[src/rtl/fetch_stage_pkg.sv]
// Shared constants and types for the MIPS instruction-fetch stage and its IF/ID register.
package fetch_stage_pkg;

   localparam logic [31:0] NOP_INSTR_WORD   = 32'h0000_0000;
   localparam logic [31:0] RESET_PC_DEFAULT = 32'h0000_0000;
   localparam logic [31:0] PC_INC           = 32'd4;

   typedef struct packed {
      logic [31:0] instr;
      logic [31:0] pc_plus4;
      logic        valid;
   } ifid_t;

   // Redirect targets are word addresses; the low two bits are dropped on load.
   function automatic logic [31:0] align_word(input logic [31:0] addr);
      return {addr[31:2], 2'b00};
   endfunction

endpackage

[src/rtl/fetch_stage_ifid_reg.sv]
// IF/ID pipeline register: flush beats write-enable, which beats hold.
module ifid_reg
   import fetch_stage_pkg::*;
#(
   parameter logic [31:0] NOP_INSTR = NOP_INSTR_WORD
) (
   input  logic  clk,
   input  logic  reset,
   input  logic  write_en,
   input  logic  flush,
   input  ifid_t ifid_in,
   output ifid_t ifid_out
);

   ifid_t ifid_q;
   ifid_t ifid_d;
   ifid_t ifid_bubble;

   always_comb begin
      ifid_bubble          = '0;
      ifid_bubble.instr    = NOP_INSTR;
      ifid_bubble.pc_plus4 = 32'h0000_0000;
      ifid_bubble.valid    = 1'b0;
   end

   always_comb begin
      ifid_d = ifid_q;
      if (flush) begin
         ifid_d = ifid_bubble;
      end else if (write_en) begin
         ifid_d = ifid_in;
      end
   end

   always_ff @(posedge clk) begin
      if (reset) begin
         ifid_q <= ifid_bubble;
      end else begin
         ifid_q <= ifid_d;
      end
   end

   assign ifid_out = ifid_q;

endmodule

[src/rtl/fetch_stage.sv]
// Instruction fetch: PC register, next-PC selection, IF/ID register and performance counters.
module fetch_stage
   import fetch_stage_pkg::*;
#(
   parameter logic [31:0] RESET_PC  = RESET_PC_DEFAULT,
   parameter logic [31:0] NOP_INSTR = NOP_INSTR_WORD,
   parameter int          CNT_WIDTH = 32
) (
   input  logic                 Clk,
   input  logic                 Reset,
   input  logic                 PCWrite,
   input  logic                 IFIDWrite,
   input  logic                 PCSrc,
   input  logic [31:0]          BranchTarget,
   input  logic                 IFIDFlush,
   input  logic [31:0]          InstrMemData,
   output logic [31:0]          InstrMemAddr,
   output logic [31:0]          IFID_Instruction,
   output logic [31:0]          IFID_PCPlus4,
   output logic                 IFID_Valid,
   output logic [CNT_WIDTH-1:0] FetchCount,
   output logic [CNT_WIDTH-1:0] StallCount
);

   localparam logic [CNT_WIDTH-1:0] CNT_ONE = {{(CNT_WIDTH-1){1'b0}}, 1'b1};
   localparam logic [CNT_WIDTH-1:0] CNT_MAX = {CNT_WIDTH{1'b1}};

   logic [31:0]          pc_q;
   logic [31:0]          pc_d;
   logic [31:0]          pc_plus4;
   logic [CNT_WIDTH-1:0] fetch_cnt_q;
   logic [CNT_WIDTH-1:0] fetch_cnt_d;
   logic [CNT_WIDTH-1:0] stall_cnt_q;
   logic [CNT_WIDTH-1:0] stall_cnt_d;
   logic                 ifid_flush;
   logic                 ifid_load;
   logic                 ifid_stall;
   ifid_t                ifid_next;
   ifid_t                ifid_cur;

   assign pc_plus4 = pc_q + PC_INC;

   // A taken redirect overrides a PC stall: the stalled younger instruction is dead anyway.
   always_comb begin
      pc_d = pc_q;
      if (PCSrc) begin
         pc_d = align_word(BranchTarget);
      end else if (PCWrite) begin
         pc_d = pc_plus4;
      end
   end

   always_comb begin
      ifid_flush = IFIDFlush | PCSrc;
      ifid_load  = IFIDWrite & ~ifid_flush;
      ifid_stall = ~IFIDWrite & ~ifid_flush;
   end

   always_comb begin
      ifid_next          = '0;
      ifid_next.instr    = InstrMemData;
      ifid_next.pc_plus4 = pc_plus4;
      ifid_next.valid    = 1'b1;
   end

   ifid_reg #(
      .NOP_INSTR (NOP_INSTR)
   ) u_ifid_reg (
      .clk      (Clk),
      .reset    (Reset),
      .write_en (IFIDWrite),
      .flush    (ifid_flush),
      .ifid_in  (ifid_next),
      .ifid_out (ifid_cur)
   );

   // Both counters stick at all-ones so a long lab run never reads back as small.
   always_comb begin
      fetch_cnt_d = fetch_cnt_q;
      stall_cnt_d = stall_cnt_q;
      if (ifid_load && (fetch_cnt_q != CNT_MAX)) begin
         fetch_cnt_d = fetch_cnt_q + CNT_ONE;
      end
      if (ifid_stall && (stall_cnt_q != CNT_MAX)) begin
         stall_cnt_d = stall_cnt_q + CNT_ONE;
      end
   end

   always_ff @(posedge Clk) begin
      if (Reset) begin
         pc_q        <= RESET_PC;
         fetch_cnt_q <= '0;
         stall_cnt_q <= '0;
      end else begin
         pc_q        <= pc_d;
         fetch_cnt_q <= fetch_cnt_d;
         stall_cnt_q <= stall_cnt_d;
      end
   end

   assign InstrMemAddr     = pc_q;
   assign IFID_Instruction = ifid_cur.instr;
   assign IFID_PCPlus4     = ifid_cur.pc_plus4;
   assign IFID_Valid       = ifid_cur.valid;
   assign FetchCount       = fetch_cnt_q;
   assign StallCount       = stall_cnt_q;

endmodule

[config.mk]
export PLATFORM = ihp-sg13g2
export DESIGN_NAME = fetch_stage
export DESIGN_NICKNAME = d
export VERILOG_FILES = /design/src/rtl/fetch_stage_pkg.sv /design/src/rtl/fetch_stage_ifid_reg.sv /design/src/rtl/fetch_stage.sv
export SDC_FILE = /design/constraint.sdc
export NUM_CORES = 1
export LEC_CHECK = 0
export CORE_MARGIN = 20
export CORE_UTILIZATION = 40
export DETAILED_ROUTE_END_ITERATION = 12
export DONT_BUFFER_PORTS = 1
export GPL_ROUTABILITY_DRIVEN = 1
export SLEW_MARGIN = 40
export SYNTH_ARGS = -nofsm -noshare
export SYNTH_HDL_FRONTEND = slang
export SYNTH_SLANG_ARGS = --single-unit
[constraint.sdc]
create_clock -name Clk -period 1.5 [get_ports Clk]
set_clock_uncertainty 0.15 [all_clocks]
set_input_delay 0.15 -clock Clk [delete_from_list [all_inputs] [get_ports Clk]]
set_output_delay 0.15 -clock Clk [all_outputs]
set_load 0.005 [all_outputs]
# Word level (Yosys, flattened, before mapping)

Index checks and enable logic that the tools add are counted.

Word-level logic and storage cells: 24
Bits in registers: 161
Output and inout port bits: 161
Input bits: 70

Bitwise logic cells: 5
$add $sub $neg: 3
Multiplexer cells: 2
Equal/unequal tests: 2
Reductions and logical operators: 5

Operators with widths:

| kind                  | count |
|---|---|
| $add 32x1->32 const B | 2 |
| $mux 32               | 2 |
| $ne 32x32->1 const B  | 2 |
| $add 32x3->32 const B | 1 |
| $reduce_or 2->1       | 2 |
| $and 1x1->1           | 2 |
| $logic_and 1x1->1     | 2 |
| $not 1->1             | 2 |
| $reduce_bool 2->1     | 1 |
| $or 1x1->1            | 1 |

# Longest topological paths before layout

Gate-level depths: netlist of the first run.

Depth in word-level cells: 4
Gate-level depth with buffers: 9
Mapped depth without buffers: 5

# Cells and area by module

Synthesis of the first run repeated with hierarchy kept, for this count alone.

Cell total of the unflattened synthesis: 988
Area, all modules: 16253.4 um2

Modules (own cells, without submodules):

| module      | cells each | sequential area each (um2) | area an instance (um2) | instances |
|---|---|---|---|---|
| fetch_stage | 705        | 4604.9                     | 10734.0                | 1 |
| ifid_reg    | 283        | 3184.3                     | 5519.4                 | 1 |

# Worst setup path before layout of the first run

No wires, ideal clock.

Path type: reg2reg
From: reg stall_cnt_q[2] (netlist: StallCount[2])
To: reg stall_cnt_q[23] (netlist: StallCount[23])
Cell stages (with the launch flop): 7
Clock period less this slack: 1500 ps
Data required time: 1228 ps
Setup slack: 0 ps
Arrival: 1228 ps
Path buffers: 1
Setup time: 122 ps
Cells stage by stage: dfrbpq_1 nand4_1 or2_1 buf_4 nor4_2 and3_1 mux2_1

Longest elaborated chain between the ends: 2
Elaborated cells between the ends (all ways): 3
Classes of those cells: 1 x add/sub; 1 x eq/ne; 1 x reduce/logical

Ends and longest elaborated chain:

| what                                                  | line              | RTL |
|---|---|---|
| start: declaration                                    | fetch_stage.sv:33 | `logic [CNT_WIDTH-1:0] stall_cnt_q;` |
| start signal: assignment                              | fetch_stage.sv:97 | `stall_cnt_q <= stall_cnt_d;` |
| branches (longest 2 deep; another with $add 32x1->32) | n/a               |  |

Parallel ways; which one is timed is not known.
A chain may end at the register's enable or synchronous reset.

# Final worst setup path of the first run

From: in IFIDFlush
To: reg stall_cnt_q[2] (netlist: StallCount[2])

Longest elaborated chain between the ends: 4

Ends and longest elaborated chain:

| what               | line              | RTL |
|---|---|---|
| start: declaration | fetch_stage.sv:15 | `input logic IFIDFlush,` |
| $or 1x1->1         | fetch_stage.sv:54 | `ifid_flush = IFIDFlush \| PCSrc;` |
| $not 1->1          | fetch_stage.sv:56 | `ifid_stall = ~IFIDWrite & ~ifid_flush;` |
| $and 1x1->1        | fetch_stage.sv:56 |  |
| $logic_and 1x1->1  | fetch_stage.sv:84 | `if (ifid_stall && (stall_cnt_q != CNT_MAX)) begin` |

No other way between the ends.

==> run summary, run 1 <==
status: finished with violations
failing checks: negative hold slack, max-fanout violations
Non-Filler Instances: 1437
Post-DRT Antenna Nets: 0
Overall Power: 0.0111 W
achievable frequency: 683 MHz
die area: 56900 µm²
TritonCTS clock tree: done
Via Count: 8306
number of global-route vias before repair: 8111
Root Driver: buf_8
headroom to the max-slew limit: 90.6%
Total Wirelength: 39900 µm
#FFs+latches synth: 157
CTS buffer count: 49
vias per cell: 5.78
Hold Vio Cnt, Final: 40
Nets: 1506
worst slack, placed: 25.3 ps
FP Rows: 51
Final Max Tran Viols: 0
initial drt markers: 439
All-Layer GR Usage: 8.80%
synthesized area: 15800 µm²
Tightest Pin Transition: 237 ps
Reg2Reg Launch Point: InstrMemAddr[5]
Leak: 1170 nW
Hold Path Class: in2reg
Pwr Density: 503 nW/µm²
IO Port Bufs: 0
Tmin final: 1460 ps
Synth top area share: 48.8%
CTS max path bufs: 3
Core Area: 38200 µm²
largest net degree at the start of global routing: 91
max-fanout violation count: 3
most frequent cells in the layout: tiehi, dfrbpq_1, dlygate4sd3_1
Critical Path End Type: flip-flop
GRT Residual Overflow: 0
ant diodes: 0
Die Span Y: 239 µm
GP Congestion: 0.597
Syn Inst Count: 988
Clk Latency, worst-skew pair: 370 ps
H-tree depth: 5
Worst Path Required: 1590 ps
Starting Density: 41.3%
DP Cell Count: 1215
Finish-stage setup viols: 0
Synth warnings: 1
Clock transition at path regs: 30 ps
Final HPWL DP: 26900 µm
P&R area growth vs syn: 39.7%
Max Cap Viol: 0
final worst-path setup slack: 36.7 ps
startpoint types: primary input
DR pass1 iterations: 5
sequential share of the synthesized area: 48.8%
CP Max Fanout: 4
RSZ-0062 raised after global routing: true
I/O pin cnt: 231
post-synthesis cell type count: 33
Max IR drop VDD: 9200 µV
Yosys top cell by area: dfrbpq_1
DR DRC count: 0
synth top area cells: dfrbpq_1, a21oi_1, o21ai_1
# Taps: 0
first-pass GRT wire length: 58300 µm
ratio of cells with drive above 1 in the final layout: 10.1%
Die X: 239 µm
wire per inst: 27.8 µm
Syn Area/Cell: 16.0 µm²
Sink Count: 157
commonest non-fill, non-tap cell in the layout: tiehi
Hold Slack: -163 ps
Critical path origin: IFIDFlush
hold_sp: IFIDWrite
critical path type: in2reg
final period utilization: 97.6%
Worst EP arrival: 1560 ps
initial antenna violation count: 0
==> metrics by stage <==
step	TNS, ps	utilization, %	cell area (µm²)
2_1_floorplan	0	-	16900
3_3_place_gp	0	45.5	17400
3_5_place_dp	0	45.5	17400
4_1_cts	0	55.9	21400
5_1_grt	-170	57.7	22000
6_report	0	57.7	22000
==> critical path, stage by stage <==
cell and delay, ps:
dlygate4sd3_1 440, nor3_2 200, dlygate4sd3_1 470, nand2b_1 90, or3_1 140, a21oi_1 70
==> flip-flops by register name (all words and copies together), names as in the netlist <==
signal               cells
u_ifid_reg.ifid_out     63
FetchCount              32
StallCount              32
InstrMemAddr            30
==> power breakdown <==
part           switching, W  internal, W  total, W
logic              0.000303     0.000318  0.000621
clock network       0.00148      0.00317   0.00464
registers         0.0000467      0.00577   0.00582
total               0.00183      0.00926    0.0111
==> layout make-up <==
class,instances,area [µm²]
tie,161,1170
multi-input combinational,697,7380
timing repair buffer,347,4140
clock buffer,49,1500
inverter,23,127
clock inverter,3,16.3
fill,1961,16200
sequential,157,7700
==> cells in the mapped netlist (all sizes together) <==
cell and number:
a21o 1, a21oi 121, and2 47, and3 10
and4 15, buf 109, dfrbpq 157, inv 23
mux2 20, nand2 48, nand2b 4, nand3 35
nand3b 1, nand4 36, nor2 89, nor2b 18
nor3 38, nor4 40, o21ai 82, or2 7
or3 25, or4 2, tiehi 1, tielo 1
xnor2 39, xor2 19
==> worst paths after layout <==
path	end	slack, ps	cells after the start
min reg2reg	FetchCount[8]	170	2
min	u_ifid_reg.ifid_out[12]	-160	2
max	StallCount[2]	40	6
max reg2reg	u_ifid_reg.ifid_out[31]	50	7
==> metal layers <==
metal   track usage [%]  wire length, µm  up-vias
Metal1                -                -     4273
Metal2             22.1            21500     3853
Metal4            0.198             1220        0
Metal5                0                0        -
Metal3             13.8            17200      180
==> cell families after synthesis <==
kind of cell | synth area share (%)
other cells | 0.0920
compound gates | 11.8
mux | 2.30
xor+xnor | 5.34
simple gates | 25.4
buf+inv | 6.34
flops | 48.8
==> what timing repair did <==
item                                    4_1_cts  5_1_grt
endpoints found under the setup margin        0       85
hold endpoints to repair                    148       66
hold buffers                                150        5
resized for setup                             0       64
setup buffers                                 0       14
Power figures use the tool's default switching activity.
==> run 2, diff against run 1 <==
- CORE_UTILIZATION: 40 -> 55
- PLACE_DENSITY: not set -> 0.76
==> run 2 against run 1 <==
Net effect:
- the flow finishes with violations (max-fanout violations, negative setup slack)
- core utilization grew 22 points
- via count grew 13%
- critical path type is now reg2reg
- highest routed layer is now Metal5
- critical endpoint is now u_ifid_reg.ifid_out[29]
- register-to-register slack lost 140 ps
- largest power group unchanged
- routed wire length grew 17%
- power grew 0.78%
- non-clock buffer count grew 22
- worst hold slack gained 170 ps
- sequential power is essentially flat
==> run summary, run 2 (same netlist as run 1, synthesis figures left out) <==
Post-DRT Antenna Nets: 0 (unchanged)
Leak: 556 nW (-53%)
# Taps: 0 (unchanged)
Finish-stage setup viols: 23 (+23)
max reg flops: 63 (unchanged)
Worst EP arrival: 1640 ps (+80 ps)
GP Congestion: 0.580 (-2.7%)
Non-Filler Instances: 1459 (+1.5%)
H-tree depth: 5 (unchanged)
DR pass1 iterations: 4 (-1)
achievable frequency: 628 MHz (-8.2%)
DP Cell Count: 1211 (-0.33%)
Nets: 1528 (+1.5%)
Hold Slack: 2.43 ps (+165 ps)
GRT Residual Overflow: 0 (unchanged)
most frequent cells in the layout: buf_1, tiehi, dlygate4sd3_1
worst slack, placed: -5.53 ps (-30.8 ps)
Total Wirelength: 46700 µm (+17%)
Via Count: 9380 (+13%)
Max Cap Viol: 0 (unchanged)
IO Port Bufs: 0 (unchanged)
ratio of cells with drive above 1 in the final layout: 11.0% (+0.94 points)
Clock transition at path regs: 30 ps (about the same)
Hold Path Class: in2reg
first-pass GRT wire length: 63900 µm (+9.7%)
Pwr Density: 501 nW/µm² (-0.33%)
number of global-route vias before repair: 8408 (+3.7%)
Clk Latency, worst-skew pair: 370 ps (about the same)
P&R area growth vs syn: 41.3%
Die Span Y: 209 µm (-12%)
commonest non-fill, non-tap cell in the layout: buf_1
vias per cell: 6.43 (+11%)
CTS max path bufs: 3 (unchanged)
FP Rows: 44 (-14%)
Final HPWL DP: 26100 µm (-3.2%)
status: finished with violations
I/O pin cnt: 231 (unchanged)
initial antenna violation count: 1 (+1)
wire per inst: 32.0 µm (+15%)
critical path type: reg2reg
initial drt markers: 892 (+100%)
CP Max Fanout: 8 (+4)
Hold Vio Cnt, Final: 0 (-100%)
Overall Power: 0.0112 W (+0.78%)
Tightest Pin Transition: 875 ps (+638 ps)
CTS buffer count: 49 (unchanged)
startpoint types: flip-flop
max-fanout violation count: 2 (-1)
final worst-path setup slack: -93.3 ps (-130 ps)
Worst Path Required: 1550 ps (-40 ps)
headroom to the max-slew limit: 65.1% (-25 points)
final period utilization: 106% (+8.7 points)
Critical Path End Type: flip-flop
largest net degree at the start of global routing: 91 (unchanged)
ant diodes: 0 (unchanged)
die area: 43800 µm² (-23%)
Max IR drop VDD: 7590 µV (-17%)
Tmin final: 1590 ps (+130 ps)
DR DRC count: 0 (unchanged)
Die X: 209 µm (-12%)
failing checks: max-fanout violations, negative setup slack
All-Layer GR Usage: 12.7% (+3.9 points)
Root Driver: buf_8
TritonCTS clock tree: done
RSZ-0062 raised after global routing: true
Final Max Tran Viols: 0 (unchanged)
Core Area: 28100 µm² (-26%)
Starting Density: 56.1% (+15 points)
Sink Count: 157 (unchanged)
-- run 2: path summary, 6_finish.rpt --
kind,slack [ps],end,cells after the start,start
setup / recovery,-90,u_ifid_reg.ifid_out[29],6,InstrMemAddr[21]
hold / removal,2,StallCount[1],5,IFIDWrite
setup reg to reg,-90,u_ifid_reg.ifid_out[29],6,InstrMemAddr[21]
hold reg to reg,190,u_ifid_reg.ifid_out[41],2,u_ifid_reg.ifid_out[41]
-- run 2: final cells by class --
cell class                 count  area (µm²)
fill                        1007        5820
multi-input combinational    697        7440
sequential                   157        7700
tie                          161        1170
clock buffer                  49        1500
inverter                      23         125
timing repair buffer         369        4320
clock inverter                 3        16.3
-- run 2: metal layers --
layer   routed length (µm)  GRT usage, %  vias to the layer above
Metal5                  60             0                        -
Metal3               17100          16.5                      604
Metal2               25100          35.8                     4438
Metal4                4400          1.05                       12
Metal1                   -             -                     4326
-- run 2: through the flow --
step	util (%)	cell area [µm²]	setup TNS, ps
after detailed placement	61.7	17300	-6.10
after CTS	76.4	21500	-97.0
after floorplan	-	16900	0
after global routing	79.3	22300	-3370
after global placement	61.7	17300	0
final	79.3	22300	-909
-- run 2: where the power goes --
| group | switching (W) | total (W) | internal [W] |
|---|---|---|---|
| Clock | 0.00151 | 0.00468 | 0.00317 |
| Combinational | 0.000347 | 0.000660 | 0.000313 |
| Sequential | 0.0000542 | 0.00583 | 0.00577 |
-- run 2: timing repair --
action                                  CTS  global route
endpoints found under the hold margin   148            22
endpoints found under the setup margin   12           100
hold buffers                            155             2
setup buffers                             2            30
resized for setup                         6            82
pin swaps                                 5            48
-- run 2: critical path: stages (launching register included) --
cell and delay (ps):
dfrbpq_1 260, nand3_1 150, or3_1 200, buf_2 160
nor4_1 200, xnor2_1 180, a21oi_1 120
==> run 3, diff against run 2 <==
- CORE_UTILIZATION: 55 -> 45
- GPL_TIMING_DRIVEN: not set -> 0
- PLACE_DENSITY: 0.76 -> not set
- clock period: 1.5 -> 1.8 ns (I/O delays scaled with it)
==> run 3 against run 2 <==
Net effect:
- the flow finishes with violations (max-fanout violations)
- sequential cell count unchanged
- first-iteration DRC count is 50% lower
- via count shrank 15%
- global-route usage shrank 2.5 points
- final cell count shrank 8.3%
- non-clock buffer count fell by 121
- core utilization shrank 19 points
- worst hold slack gained 14 ps
- largest cell class unchanged
- highest routed layer is now Metal4
==> run summary, run 3 (same netlist as run 1, synthesis figures left out) <==
number of global-route vias before repair: 7843 (-6.7%)
Tightest Pin Transition: 328 ps (-548 ps)
most frequent cells in the layout: tiehi, dfrbpq_1, buf_1
Nets: 1407 (-7.9%)
failing checks: max-fanout violations
CP peak stage delay: 220 ps (-40 ps)
FF/Latch Area: 7700 µm² (about the same)
worst slack, placed: -250 ps (-244 ps)
FP Rows: 48 (+9.1%)
Sink Count: 157 (unchanged)
Leak: 965 nW (+74%)
initial drt markers: 447 (-50%)
number of fill cells: 1734 (+72%)
All-Layer GR Usage: 10.3% (-2.5 points)
DR DRC count: 0 (unchanged)
Pwr Density: 448 nW/µm² (-11%)
ant diodes: 0 (unchanged)
final worst-path setup slack: 60.7 ps (+154 ps)
Core Area: 33900 µm² (+21%)
Total Wirelength: 41000 µm (-12%)
delay-heaviest family, CP: buffers and inverters
TritonCTS clock tree: done
Fin Setup TNS: 0 ps (+909 ps)
Finish-stage setup viols: 0 (-100%)
critical path type: reg2reg
Tmin final: 1740 ps (+146 ps)
Post-DRT Antenna Nets: 0 (unchanged)
Hold Path Class: in2reg
max-fanout violation count: 1 (-1)
Final Max Tran Viols: 0 (unchanged)
DR pass1 iterations: 4 (unchanged)
initial antenna violation count: 0 (-1)
largest net degree at the start of global routing: 17 (-81%)
Root Driver: buf_8
Final HPWL DP: 30800 µm (+18%)
Worst EP arrival: 1830 ps (+190 ps)
Clk Latency, worst-skew pair: 370 ps (about the same)
IO Port Bufs: 0 (unchanged)
status: finished with violations
first-pass GRT wire length: 59700 µm (-6.7%)
ratio of cells with drive above 1 in the final layout: 10.2% (-0.87 points)
GRT Residual Overflow: 0 (unchanged)
commonest non-fill, non-tap cell in the layout: tiehi
Placement Cell Area: 17300 µm² (about the same)
headroom to the max-slew limit: 86.9% (+22 points)
Critical Path End Type: flip-flop
Max Cap Viol: 0 (unchanged)
achievable frequency: 575 MHz (-8.4%)
Max IR drop VDD: 9650 µV (+27%)
Top cell by count, worst path: buf_8
Clock transition at path regs: 30 ps (about the same)
startpoint types: flip-flop
Starting Density: 46.6% (-9.6 points)
final period utilization: 96.6% (-9.6 points)
Bufs and invs on worst path: 5 (+4)
GP Congestion: 0.561 (-3.3%)
CTS buffer count: 49 (unchanged)
P&R area growth vs syn: 30.1%
H-tree depth: 5 (unchanged)
I/O pin cnt: 231 (unchanged)
wire per inst: 30.6 µm (-4.3%)
# Taps: 0 (unchanged)
vias per cell: 5.95 (-7.4%)
die area: 51600 µm² (+18%)
CP max-delay cell: dfrbpq_1
Hold Vio Cnt, Final: 0 (unchanged)
area occupied by multi-input gates: 7280 µm² (-2.1%)
CTS max path bufs: 3 (unchanged)
Hold Slack: 16.9 ps (+14.4 ps)
Die X: 227 µm (+8.5%)
Worst Path Required: 1890 ps (+340 ps)
CP Max Fanout: 8 (unchanged)
Die Span Y: 227 µm (+8.5%)
Worst R2R Setup Slack: 60 ps (+150 ps)
Via Count: 7963 (-15%)
critical-path cell list: buf_4 > and4_1 > buf_8 > nand4_1 > buf_4 > buf_8 > buf_8 > nor4_2 > xnor2_1 > a21oi_1
max reg flops: 63 (unchanged)
post-route design area: 20500 µm² (-7.9%)
[run 3: repair_timing]
item	in CTS	in global routing
pin swaps	7	15
hold endpoints to repair	77	0
resized for setup	35	29
hold buffers	65	0
setup buffers	8	10
setup endpoints to repair	38	48
[run 3: through the flow]
stage / total power, W / util [%] / std cells
after floorplan: 0.00512 / - / 1147
after global placement: 0.00522 / 50.0 / 1147
after detailed placement: 0.00525 / 51.2 / 1203
after CTS: 0.00920 / 59.7 / 1328
after global routing: 0.00945 / 60.6 / 1338
final: 0.00920 / 60.6 / 1338
[run 3: layout make-up]
type	count	area share, %
flip-flops and latches	157	37.5
repair buffers	139	8.46
clock buffers	49	7.33
multi-input cells	697	35.5
inverters	23	0.610
clock inverters	3	0.0796
plain buffers	109	4.84
tie cells	161	5.69
[run 3: worst reg2reg max path: cells and delay by family (launching register included)]
family / cells / stage delay [ps]
AOI/OAI and AO/OA: 1 / 80
buffers and inverters: 5 / 540
DFF: 1 / 220
and+or+nand+nor: 3 / 490
xor gates and xnor gates: 1 / 130
[run 3: power breakdown]
group | switching [W] | internal, W
clock network | 0.00122 | 0.00264
logic | 0.000272 | 0.000200
registers | 0.0000533 | 0.00481
[run 3: path summary, 6_finish.rpt]
check,start,to,depth (start not counted)
max,InstrMemAddr[4],u_ifid_reg.ifid_out[30],10
min,IFIDFlush,StallCount[6],4
max reg2reg,InstrMemAddr[4],u_ifid_reg.ifid_out[30],10
min reg2reg,FetchCount[22],FetchCount[22],2
[run 3: layer usage]
| metal | up-vias | wire (µm) | track usage (%) |
|---|---|---|---|
| Metal1 | 4106 | - | - |
| Metal2 | 3671 | 22400 | 26.8 |
| Metal3 | 186 | 17500 | 15.5 |
| Metal4 | 0 | 1110 | 0.00854 |
| Metal5 | - | 0 | 0 |
